[config.mk]
export PLATFORM = ihp-sg13g2
export DESIGN_NAME = dcm_rst_seq
export DESIGN_NICKNAME = d
export VERILOG_FILES = /design/src/rtl/dcm_rst_seq.sv
export SDC_FILE = /design/constraint.sdc
export NUM_CORES = 1
export LEC_CHECK = 0
export ABC_AREA = 1
export BUFFER_PORTS_ARGS = -buffer_cell sg13g2_buf_2
export CORE_MARGIN = 30
export CORE_UTILIZATION = 50
export DETAILED_ROUTE_END_ITERATION = 8
export PLACE_DENSITY_LB_ADDON = 0.3
export SYNTH_ARGS = -nofsm -noshare
export SYNTH_HDL_FRONTEND = slang
export SYNTH_SLANG_ARGS = --single-unit
[constraint.sdc]
create_clock -name clk -period 1.8 [get_ports clk]
set_clock_uncertainty 0.1 [all_clocks]
set_input_delay 0.09 -clock clk [delete_from_list [all_inputs] [get_ports clk]]
set_output_delay 0.09 -clock clk [all_outputs]
set_load 0.02 [all_outputs]
[src/rtl/dcm_rst_seq.sv]
// dcm_rst_seq: clock/reset sequencer for the on-chip DCM.
// Pulses the DCM reset, waits for a filtered LOCKED with a timeout, requires
// a run of stable lock cycles, and only then releases the active-low system
// reset. Failed attempts are retried up to MAX_RETRY times before a sticky
// fail flag is raised. Clocked by the free-running reference (DCM CLKIN).
module dcm_rst_seq #(
  parameter int DCM_RST_CYCLES = 4,
  parameter int LOCK_TIMEOUT   = 1024,
  parameter int LOCK_STABLE    = 16,
  parameter int MAX_RETRY      = 3,
  parameter int RETRY_W        = 2,
  parameter int CNT_W          = 16
) (
  input  logic               clk,
  input  logic               reset_,
  input  logic               locked_in,
  input  logic               restart,
  output logic               dcm_rst,
  output logic               sys_reset_,
  output logic               fail,
  output logic [RETRY_W-1:0] retry_cnt,
  output logic [2:0]         state
);

  // State encodings (visible on the state output)
  localparam logic [2:0] ST_RESET     = 3'd0;
  localparam logic [2:0] ST_DCM_RST   = 3'd1;
  localparam logic [2:0] ST_WAIT_LOCK = 3'd2;
  localparam logic [2:0] ST_STABLE    = 3'd3;
  localparam logic [2:0] ST_RUN       = 3'd4;
  localparam logic [2:0] ST_FAIL      = 3'd5;

  // Terminal counts: the counter starts at 0 on state entry, so the last
  // cycle of an N-cycle phase is seen with cnt == N-1.
  localparam logic [CNT_W-1:0]   C_RST_LAST = CNT_W'(DCM_RST_CYCLES - 1);
  localparam logic [CNT_W-1:0]   C_TO_LAST  = CNT_W'(LOCK_TIMEOUT - 1);
  localparam logic [CNT_W-1:0]   C_STB_LAST = CNT_W'(LOCK_STABLE - 1);
  localparam logic [CNT_W-1:0]   C_CNT_ZERO = CNT_W'(0);
  localparam logic [CNT_W-1:0]   C_CNT_ONE  = CNT_W'(1);
  localparam logic [RETRY_W-1:0] C_RTY_MAX  = RETRY_W'(MAX_RETRY);
  localparam logic [RETRY_W-1:0] C_RTY_ZERO = RETRY_W'(0);
  localparam logic [RETRY_W-1:0] C_RTY_ONE  = RETRY_W'(1);

  // Lock synchroniser
  logic               r_sync1;
  logic               r_sync2;
  logic               w_locked_s;

  // FSM state, shared cycle counter and registered outputs
  logic [2:0]         r_state;
  logic [CNT_W-1:0]   r_cnt;
  logic [RETRY_W-1:0] r_retry;
  logic               r_dcm_rst;
  logic               r_sys_rst_n;
  logic               r_fail;

  // Next-state / next-output nets
  logic [2:0]         w_nxt_state;
  logic [RETRY_W-1:0] w_nxt_retry;
  logic [CNT_W-1:0]   w_nxt_cnt;
  logic               w_nxt_dcm_rst;
  logic               w_nxt_sys_rst_n;
  logic               w_nxt_fail;
  logic               w_restart_hit;
  logic               w_attempt_fail;
  logic               w_timed_state;

  assign w_locked_s = r_sync2;

  // Two-flop synchroniser for the asynchronous DCM LOCKED status
  always_ff @(posedge clk or negedge reset_) begin
    if (!reset_) begin
      r_sync1 <= 1'b0;
      r_sync2 <= 1'b0;
    end else begin
      r_sync1 <= locked_in;
      r_sync2 <= r_sync1;
    end
  end

  // State register: state, counter, retry count and outputs update together
  always_ff @(posedge clk or negedge reset_) begin
    if (!reset_) begin
      r_state     <= ST_RESET;
      r_cnt       <= C_CNT_ZERO;
      r_retry     <= C_RTY_ZERO;
      r_dcm_rst   <= 1'b1;
      r_sys_rst_n <= 1'b0;
      r_fail      <= 1'b0;
    end else begin
      r_state     <= w_nxt_state;
      r_cnt       <= w_nxt_cnt;
      r_retry     <= w_nxt_retry;
      r_dcm_rst   <= w_nxt_dcm_rst;
      r_sys_rst_n <= w_nxt_sys_rst_n;
      r_fail      <= w_nxt_fail;
    end
  end

  // Next-state logic: restart overrides everything except the RESET state
  always_comb begin
    w_nxt_state    = r_state;
    w_nxt_retry    = r_retry;
    w_attempt_fail = 1'b0;
    w_restart_hit  = restart && (r_state != ST_RESET);

    if (w_restart_hit) begin
      w_nxt_state = ST_DCM_RST;
      w_nxt_retry = C_RTY_ZERO;
    end else begin
      case (r_state)
        ST_RESET: begin
          w_nxt_state = ST_DCM_RST;
        end
        ST_DCM_RST: begin
          if (r_cnt == C_RST_LAST) begin
            w_nxt_state = ST_WAIT_LOCK;
          end else begin
            w_nxt_state = ST_DCM_RST;
          end
        end
        ST_WAIT_LOCK: begin
          if (w_locked_s) begin
            w_nxt_state = ST_STABLE;
          end else if (r_cnt == C_TO_LAST) begin
            w_attempt_fail = 1'b1;
          end else begin
            w_nxt_state = ST_WAIT_LOCK;
          end
        end
        ST_STABLE: begin
          // Any dropout during the stability window aborts the attempt
          if (!w_locked_s) begin
            w_attempt_fail = 1'b1;
          end else if (r_cnt == C_STB_LAST) begin
            w_nxt_state = ST_RUN;
            w_nxt_retry = C_RTY_ZERO;
          end else begin
            w_nxt_state = ST_STABLE;
          end
        end
        ST_RUN: begin
          // Lock loss while running restarts cleanly; not a failed attempt
          if (!w_locked_s) begin
            w_nxt_state = ST_DCM_RST;
            w_nxt_retry = C_RTY_ZERO;
          end else begin
            w_nxt_state = ST_RUN;
          end
        end
        ST_FAIL: begin
          w_nxt_state = ST_FAIL;
        end
        default: begin
          // Unused encodings recover through a fresh DCM reset
          w_nxt_state = ST_DCM_RST;
          w_nxt_retry = C_RTY_ZERO;
        end
      endcase

      if (w_attempt_fail) begin
        if (r_retry == C_RTY_MAX) begin
          w_nxt_state = ST_FAIL;
        end else begin
          w_nxt_state = ST_DCM_RST;
          w_nxt_retry = r_retry + C_RTY_ONE;
        end
      end else begin
        w_nxt_retry = w_nxt_retry;
      end
    end
  end

  // Output logic: next registered outputs derived from the next state
  always_comb begin
    w_nxt_dcm_rst   = 1'b1;
    w_nxt_sys_rst_n = 1'b0;
    w_nxt_fail      = 1'b0;
    w_timed_state   = 1'b0;

    case (w_nxt_state)
      ST_RESET: begin
        w_nxt_dcm_rst = 1'b1;
      end
      ST_DCM_RST: begin
        w_nxt_dcm_rst = 1'b1;
        w_timed_state = 1'b1;
      end
      ST_WAIT_LOCK: begin
        w_nxt_dcm_rst = 1'b0;
        w_timed_state = 1'b1;
      end
      ST_STABLE: begin
        w_nxt_dcm_rst = 1'b0;
        w_timed_state = 1'b1;
      end
      ST_RUN: begin
        w_nxt_dcm_rst   = 1'b0;
        w_nxt_sys_rst_n = 1'b1;
      end
      ST_FAIL: begin
        w_nxt_dcm_rst = 1'b1;
        w_nxt_fail    = 1'b1;
      end
      default: begin
        w_nxt_dcm_rst = 1'b1;
      end
    endcase

    // Counter restarts on every state change and on a (held) restart;
    // it only runs in the timed phases so it never wraps in RUN/FAIL.
    if ((w_nxt_state != r_state) || w_restart_hit) begin
      w_nxt_cnt = C_CNT_ZERO;
    end else if (w_timed_state) begin
      w_nxt_cnt = r_cnt + C_CNT_ONE;
    end else begin
      w_nxt_cnt = C_CNT_ZERO;
    end
  end

  assign dcm_rst    = r_dcm_rst;
  assign sys_reset_ = r_sys_rst_n;
  assign fail       = r_fail;
  assign retry_cnt  = r_retry;
  assign state      = r_state;

endmodule

==> impl_metrics.toml, run 1 <==
[run_status]
status = "finished, final reports clean"

[critical_path]
start_kind = "flip-flop"
crit_required_ns = 1.78
crit_arrival_ns = 1.65
crit_type = "reg -> reg"
r2r_cells = 11
path_max_fanout = 7
end_kind = "flip-flop"

[global_route]
grt_max_degree = 9
grt_pass1_vias = 1089
grt_pass1_wl_mm = 6.62
overflow = 0
antenna_found_initial = 0
grt_usage_pct = 3.34

[timing]
hold_violations = 0
setup_viol = 0
whs_ns = 0.0221
min_period_ns = 1.67
setup_slack_ns = 0.126
fin_crit_sh_pct = 93.0
drv_fanout = 0
tightestPinTransition_ns = 0.241
max_freq_mhz = 598
rsz0062_at_grt = "yes"
slew_viol_final = 0
slew-limit-headroom_pct = 90.4

[synthesis]
synth-compound-area-share_pct = 3.81
syn-instance-count = 155
netlist-cell-type-count = 20
syn_nets = 159
muxShareOfSynthArea_pct = 0
synth_comb_area_leader = "simple AND/OR/NAND/NOR gates"
synth_warnings = 1
netlist_area_um2 = 2430
synthSimpleGateAreaFrac_pct = 30.0
synth-xor-area-share_pct = 7.18
ys_ff_latch = 26
seq_area_frac_synth_pct = 52.5
postSynthAreaPerCell_um2 = 15.7

[drt]
num_vias = 1166
postRouteAntennaNets = 0
routedWlPerCell_um = 21.9
first_iter_violations = 44
wl_mm = 4.31
drt_first_pass_iters = 4
viasPerCell = 5.92
drc_errors = 0

[placed_design]
gp_congestion = 0.488
hpwlAfterDp_mm = 3.02
dp_slack_ns = 0.0192
portBuffers = 11
dp.cells = 173

[power_and_ir_drop]
vdd_ir_drop_max_mv = 5.51
power_density_nw_per_um2 = 481
power_w = 0.00135
leakagePower_nw = 129
p_comb_share_pct = 23.0
switching_share_pct = 24.4
seqPwrFrac_pct = 64.1
power_switching_w = 0.000331
power_frac_clock_pct = 13.0
p_int_w = 0.00102

[layout]
area_growth_pct = 16.0
stdcell_count = 197
diodes = 0
final_nets = 201
drive_above_1_share_pct = 19.8
finalCoreUtilization_pct = 59.8

[floorplanning]
die_w_um = 130
row_count = 18
io_pins = 12
dieHeight_um = 130
core-area_um2 = 4700
start_util_pct = 51.6
taps = 0
die-area_um2 = 16800

[clocking]
insertion_delay_ns = 0.20
clk_path_buf_depth = 2
path_clk_slew_ns = 0.08
cts_tree = "built"
root_buffer = "buf_2"
h-tree-depth = 2
numCtsBuffers = 5
numClockSinks = 26

[worst_hold_path]
hold_class = "in -> async"

[job]
maxCapViolations = 0
==> synth_stat cells, drive strengths merged <==
cell type	number	area, um^2
a21oi	7	63.5
nand3	9	81.6
inv	22	120
nor2b	3	27.2
nand2	24	185
nand4	3	32.7
and3	1	12.7
nor4	2	21.8
o21ai	2	18.1
buf	2	38.1
dfrbpq	26	1270
a22oi	1	10.8
nor3	24	232
xnor2	12	174
nand2b	3	32.7
nor2	14	102
==> layout make-up <==
cell class              instances  area, um^2
flip-flops and latches         26        1280
multi-input cells             105        1030
fillers                       257        1890
inverters                      22         122
clock buffers                   5        45.4
clock inverters                 2        10.9
repair buffers                 37         325
==> routing by layer <==
metal | wire (um) | GRT usage [%] | vias to the layer above | share of wire [%]
Metal5 | 0 | 0 | - | 0
Metal3 | 1570 | 4.74 | 36 | 36
Metal4 | 215 | 0 | 0 | 5.0
Metal2 | 2520 | 9.14 | 520 | 59
Metal1 | - | - | 610 | -
==> state kept, by name (all words and copies together) (netlist names) <==
name and cells:
r_cnt 16, state 3, retry_cnt 2, dcm_rst 1, fail 1, r_sync1 1, r_sync2 1, sys_reset_ 1
==> repair_timing <==
| action | 4_1_cts | 5_1_grt |
|---|---|---|
| setup buffers | 10 | 8 |
| setup endpoints to repair | 4 | 16 |
| resized for setup | 1 | 17 |
| hold buffers | 1 | 0 |
| hold endpoints to repair | 1 | 0 |
| gates cloned | 0 | 0 |
| pin swaps | 1 | 4 |
==> worst paths after layout <==
path | startpoint | to | slack [ns]
worst max-delay path | r_cnt[14]$_DFF_PN0_ | r_cnt[9]$_DFF_PN0_ | 0.13
worst min-delay path | reset_ | r_cnt[3]$_DFF_PN0_ | 0.02
worst max register to register | r_cnt[14]$_DFF_PN0_ | r_cnt[9]$_DFF_PN0_ | 0.13
worst min register to register | r_sync1$_DFF_PN0_ | r_sync2$_DFF_PN0_ | 0.11
max in group asynchronous | reset_ | r_cnt[12]$_DFF_PN0_ | 1.09
min in group clk | r_sync1$_DFF_PN0_ | r_sync2$_DFF_PN0_ | 0.11
==> power by group through the flow <==
| stage | Clock [W] | Combinational, W | Sequential [W] |
|---|---|---|---|
| finish | 0.000176 | 0.000311 | 0.000868 |
| global route | 0.000198 | 0.000347 | 0.000869 |
| CTS | 0.000180 | 0.000267 | 0.000862 |
| detailed placement | 0 | 0.000262 | 0.000880 |
| global placement | 0 | 0.000259 | 0.000879 |
| floorplan | 0 | 0.000185 | 0.000888 |
==> metrics by stage <==
stage	instance area (um^2)	TNS (ns)
CTS	2700	0
detailed placement	2560	0
global placement	2560	0
finish	2810	0
floorplan	2430	0
global route	2810	-0.165
==> worst max-delay path, cell delays in order (launching register included) <==
cell and delay [ns]:
dfrbpq_1 0.23, nor2_1 0.09, nand4_1 0.15, nor3_1 0.19, nand2_1 0.13, nand2_2 0.06
nand3_1 0.08, nand2_1 0.05, nand2b_2 0.11, xnor2_1 0.12, buf_2 0.14, nor3_1 0.11
==> layout by cell type (no fill, tap or decap), types with 2 or more instances in the layout <==
master and n:
o21ai_1 2, nor3_1 20, xnor2_1 12, nand3_1 9
buf_4 3, nand2_2 5, dfrbpq_2 4, nand2_1 19
inv_1 23, buf_2 19, nor3_2 4, nand4_1 3
nor2b_1 3, buf_1 19, a21oi_1 7, nand2b_1 2
dfrbpq_1 22, nor2_1 13
==> cells by family (layout without fill, tap and decap cells) <==
| group | after synthesis | count (layout) |
|---|---|---|
| AND/OR/NAND/NOR | 83 | 83 |
| flip-flops | 26 | 26 |
| buffers and inverters | 24 | 66 |
| XOR/XNOR | 12 | 12 |
| AO/OA/AOI/OAI | 10 | 10 |
Note: power is estimated with default switching activity, not from simulation.
==> run 2: changes to the inputs <==
Settings changed: CORE_UTILIZATION 50 to 30, GPL_TIMING_DRIVEN from default to 0.
==> run 2 against run 1 <==
Against the previous run:
- register-to-register slack got worse by 0.02 ns
- critical path type unchanged
- critical path depth increased by 1
- count of clock-buffer cells in the layout unchanged
- highest routed layer unchanged
- total power increased by 7.1%
- non-clock buffer count increased by 2
==> impl_metrics.toml, run 2 (synthesized netlist as in run 1, its figures left out) <==
[floorplanning]
core-area_um2 = 7760
io_pins = 12
dieHeight_um = 150
start_util_pct = 31.3
die_w_um = 150
row_count = 23
die-area_um2 = 22500
taps = 0

[global_route]
antenna_found_initial = 0
grt_pass1_vias = 1127
grt_max_degree = 9
grt_pass1_wl_mm = 6.49
grt_usage_pct = 2.58
overflow = 0

[power_and_ir_drop]
leakagePower_nw = 314
power_density_nw_per_um2 = 497
vdd_ir_drop_max_mv = 3.91

[job]
maxCapViolations = 0

[layout]
area_growth_pct = 20.4
drive_above_1_share_pct = 26.1
diodes = 0
final_cell_mix = "inv_1 (21), dfrbpq_1 (21), buf_1 (18)"
final_area_um2 = 2920
fillers = 503
top_register = "r_cnt"
largest_reg_flops = 16
finalCoreUtilization_pct = 37.6
final_nets = 203

[critical_path]
crit_top_cell = "nand2_2"
critPathBufInv = 2
cpPeakStageDelay_ns = 0.21
crit_type = "reg -> reg"
startpoint = "r_cnt[1]$_DFF_PN0_"
start_kind = "flip-flop"
crit_arrival_ns = 1.66
slowest_stage = "dfrbpq_1"
cp_cell_sequence = "nand2_2 > nor3_2 > nand4_1 > nor3_2 > nand3_1 > nand2_2 > nand2_2 > nand2b_2 > xnor2_1 > buf_8 > buf_4 > nor3_1"
path_max_fanout = 8
cpLargestDelayFamily = "simple AND/OR/NAND/NOR gates"
crit_required_ns = 1.77
end_kind = "flip-flop"
reg2reg_from = "r_cnt[1]$_DFF_PN0_"

[timing]
slew-limit-headroom_pct = 90.1
setup_slack_ns = 0.106
fin_crit_sh_pct = 94.1
drv_fanout = 0
min_period_ns = 1.69
finalSetupTns_ns = 0
slew_viol_final = 0
setup_viol = 0
tightestPinTransition_ns = 0.248
hold_violations = 0
max_freq_mhz = 590
whs_ns = 0.107

[drt]
num_vias = 1130
viasPerCell = 5.68
wl_mm = 4.28
first_iter_violations = 80
drc_errors = 0
postRouteAntennaNets = 0
drt_first_pass_iters = 4
routedWlPerCell_um = 21.5

[worst_hold_path]
hold_class = "reg -> reg"
min_from = "r_sync1$_DFF_PN0_"

[clocking]
clk_path_buf_depth = 2
cts_tree = "built"
numCtsBuffers = 5
insertion_delay_ns = 0.20
h-tree-depth = 2
numClockSinks = 26
root_buffer = "buf_4"
path_clk_slew_ns = 0.05

[placed_design]
postPlaceCellArea_um2 = 2580
portBuffers = 11
hpwlAfterDp_mm = 2.91
gp_congestion = 0.469
dp_slack_ns = -0.393

[run_status]
status = "finished, final reports clean"
## run 2: cell types whose count changed in the layout (fill, tap and decap cells not counted), sizes merged
cell  change
buf       +2
## run 2: path summary, 6_finish.rpt
kind	to	cells past startpoint	slack, ns
min in group asynchronous	r_sync2$_DFF_PN0_	3	0.22
max in group asynchronous	r_cnt[9]$_DFF_PN0_	3	1.23
worst min register to register	r_sync2$_DFF_PN0_	0	0.11
worst min-delay path	r_sync2$_DFF_PN0_	0	0.11
worst max-delay path	r_cnt[12]$_DFF_PN0_	12	0.11
worst max register to register	r_cnt[12]$_DFF_PN0_	12	0.11
## run 2: stage by stage
stage	cells	total power [W]
floorplan	155	0.00107
global placement	166	0.00116
detailed placement	173	0.00117
CTS	189	0.00142
global route	199	0.00151
finish	199	0.00145
## run 2: metal layers
metal   track usage (%)  vias to the layer above  routed length, um
Metal1                -                      619                  -
Metal2             5.85                      490               2290
Metal3             4.57                       21               1890
Metal4           0.0205                        0                 94
Metal5                0                        -                  0
## run 2: layout make-up
type / count / area (um^2) / area share [%]
Sequential cell: 26 / 1280 / 43.9
Timing Repair Buffer: 37 / 321 / 11.0
Clock buffer: 5 / 72.6 / 2.48
Buffer: 2 / 38.1 / 1.30
Clock inverter: 2 / 10.9 / 0.373
Multi-Input combinational cell: 105 / 1070 / 36.6
Inverter: 22 / 125 / 4.29
## run 2: where the power goes
part           switching, W  internal, W
logic              0.000202     0.000142
registers         0.0000261     0.000848
clock network      0.000128     0.000106
## run 2: timing repair
action	4_1_cts	5_1_grt
resized for setup	3	26
setup buffers	8	10
hold buffers	1	0
gates cloned	0	0
endpoints found under the hold margin	1	0
endpoints found under the setup margin	16	16
pin swaps	5	9
==> run 3: changes to the inputs <==
Clock period 1.8 ns to 2.1 ns, I/O delays scaled along.
==> run 3 against run 2 <==
Against the previous run:
- final area fell by 5.3%
- clock power fell by 16%
- die area did not move
- highest routed layer unchanged
- sequential share of layout area rose by 2.1 points
- wire length fell by 5.2%
- worst setup slack improved by 0.090 ns
==> impl_metrics.toml, run 3 (synthesized netlist as in run 1, its figures left out) <==
[drt]
wl_mm = 4.05
metal4_wirelength_um = 66
drt_first_pass_iters = 4
wl_metal3_mm = 1.93
wl_metal2_mm = 2.06
routedWlPerCell_um = 21.0
num_vias = 1127
viasPerCell = 5.84
first_iter_violations = 59
drc_errors = 0
postRouteAntennaNets = 0

[layout]
top_register = "r_cnt"
drive_above_1_share_pct = 13.0
final_cell_mix = "dfrbpq_1 (26), inv_1 (24), nor3_1 (22)"
final_area_um2 = 2770
finalCoreUtilization_pct = 35.6
area_growth_pct = 14.0
final_nets = 197
final_common_cell = "dfrbpq_1"
largest_reg_flops = 16
fillers = 507
diodes = 0

[power_and_ir_drop]
seqPwrFrac_pct = 61.3
p_int_w = 0.000928
p_comb_share_pct = 22.5
vdd_ir_drop_max_mv = 6.70
power_frac_clock_pct = 16.2
switching_share_pct = 23.6
power_w = 0.00122
leakagePower_nw = 323
power_density_nw_per_um2 = 440
power_switching_w = 0.000287

[critical_path]
crit_required_ns = 2.07
reg2reg_from = "r_cnt[0]$_DFF_PN0_"
crit_arrival_ns = 1.87
start_kind = "flip-flop"
end_kind = "flip-flop"
path_max_fanout = 8
startpoint = "r_cnt[0]$_DFF_PN0_"
crit_type = "reg -> reg"

[clocking]
clk_path_buf_depth = 2
insertion_delay_ns = 0.20
cts_tree = "built"
numCtsBuffers = 5
numClockSinks = 26
path_clk_slew_ns = 0.05
h-tree-depth = 2
root_buffer = "buf_4"

[floorplanning]
dieHeight_um = 150
core-area_um2 = 7760
die-area_um2 = 22500
start_util_pct = 31.3
die_w_um = 150
taps = 0
row_count = 23
io_pins = 12

[timing]
max_freq_mhz = 525
setup_slack_ns = 0.196
hold_violations = 0
slew_viol_final = 0
drv_fanout = 0
slew-limit-headroom_pct = 90.2
setup_viol = 0
tightestPinTransition_ns = 0.246
rsz0062_at_grt = "no"
min_period_ns = 1.90
whs_ns = 0.108
fin_crit_sh_pct = 90.7

[job]
maxCapViolations = 0

[placed_design]
dp_slack_ns = -0.0925
hpwlAfterDp_mm = 2.91
gp_congestion = 0.469
portBuffers = 11
postPlaceCellArea_um2 = 2580

[global_route]
grt_usage_pct = 2.51
grt_max_degree = 9
grt_pass1_wl_mm = 6.31
antenna_found_initial = 0
overflow = 0
grt_pass1_vias = 1101

[run_status]
status = "finished, final reports clean"

[worst_hold_path]
min_from = "r_sync1$_DFF_PN0_"
hold_class = "reg -> reg"
## run 3: cell types whose count changed in the layout (fill, tap and decap cells not counted)
cell and change:
buf_2 -4, buf_4 -2, dfrbpq_1 +5, dfrbpq_2 -5, inv_1 +3, inv_2 -3, nand2_1 +4, nand2_2 -4
nor2_1 +2, nor2_2 -2, nor3_1 +6, nor3_2 -6, nor4_1 +1, nor4_2 -1
## run 3: cell type report
class	instances	area (um^2)	share of cell area, %
clock inverter	2	10.9	0.394
multi-input combinational	105	994	36.0
clock buffer	5	72.6	2.62
buffer	2	38.1	1.38
inverter	22	120	4.33
timing repair buffer	31	256	9.25
sequential	26	1270	46.1
## run 3: critical path, cell delays in order, from the launching register on
cell and delay (ns):
dfrbpq_1 0.22, nand2_2 0.10, nor3_2 0.14, nand4_1 0.17
nor3_2 0.17, nand3_1 0.10, nand2_1 0.07, nand2_2 0.10
nand2_1 0.09, nand2_1 0.06, nand2_1 0.05, nand2_2 0.10
buf_4 0.11, buf_2 0.11, nor3_1 0.08
## run 3: timing repair
item                                    CTS  global route
pin swaps                                 2             3
setup buffers                             2            10
hold buffers                              1             0
hold endpoints to repair                  1             0
gates resized for setup                   0             1
endpoints found under the setup margin    8             8
## run 3: final timing paths
kind | to | slack [ns] | cells past startpoint
worst max-delay path | r_cnt[12]$_DFF_PN0_ | 0.20 | 14
worst min-delay path | r_sync2$_DFF_PN0_ | 0.11 | 0
worst max register to register | r_cnt[12]$_DFF_PN0_ | 0.20 | 14
worst min register to register | r_sync2$_DFF_PN0_ | 0.11 | 0
max in group asynchronous | r_cnt[14]$_DFF_PN0_ | 1.51 | 3
min in group asynchronous | r_sync2$_DFF_PN0_ | 0.25 | 3
## run 3: metal layers
layer	global-route usage (%)	up-vias	part of all wire [%]
Metal3	4.55	16	48
Metal5	0	-	0
Metal4	0.0205	0	1.6
Metal2	5.55	504	51
Metal1	-	607	-
## run 3: metrics by stage
step                setup TNS (ns)  cells
CTS                              0    183
detailed placement          -0.715    173
finish                           0    193
floorplan                        0    155
global placement                 0    166
global route                     0    193
## run 3: power groups by stage
stage	clock network, W	logic [W]	registers, W
6_report	0.000197	0.000274	0.000745
5_1_grt	0.000223	0.000305	0.000747
4_1_cts	0.000209	0.000252	0.000745
3_5_place_dp	0	0.000246	0.000755
3_3_place_gp	0	0.000239	0.000755
2_1_floorplan	0	0.000158	0.000761
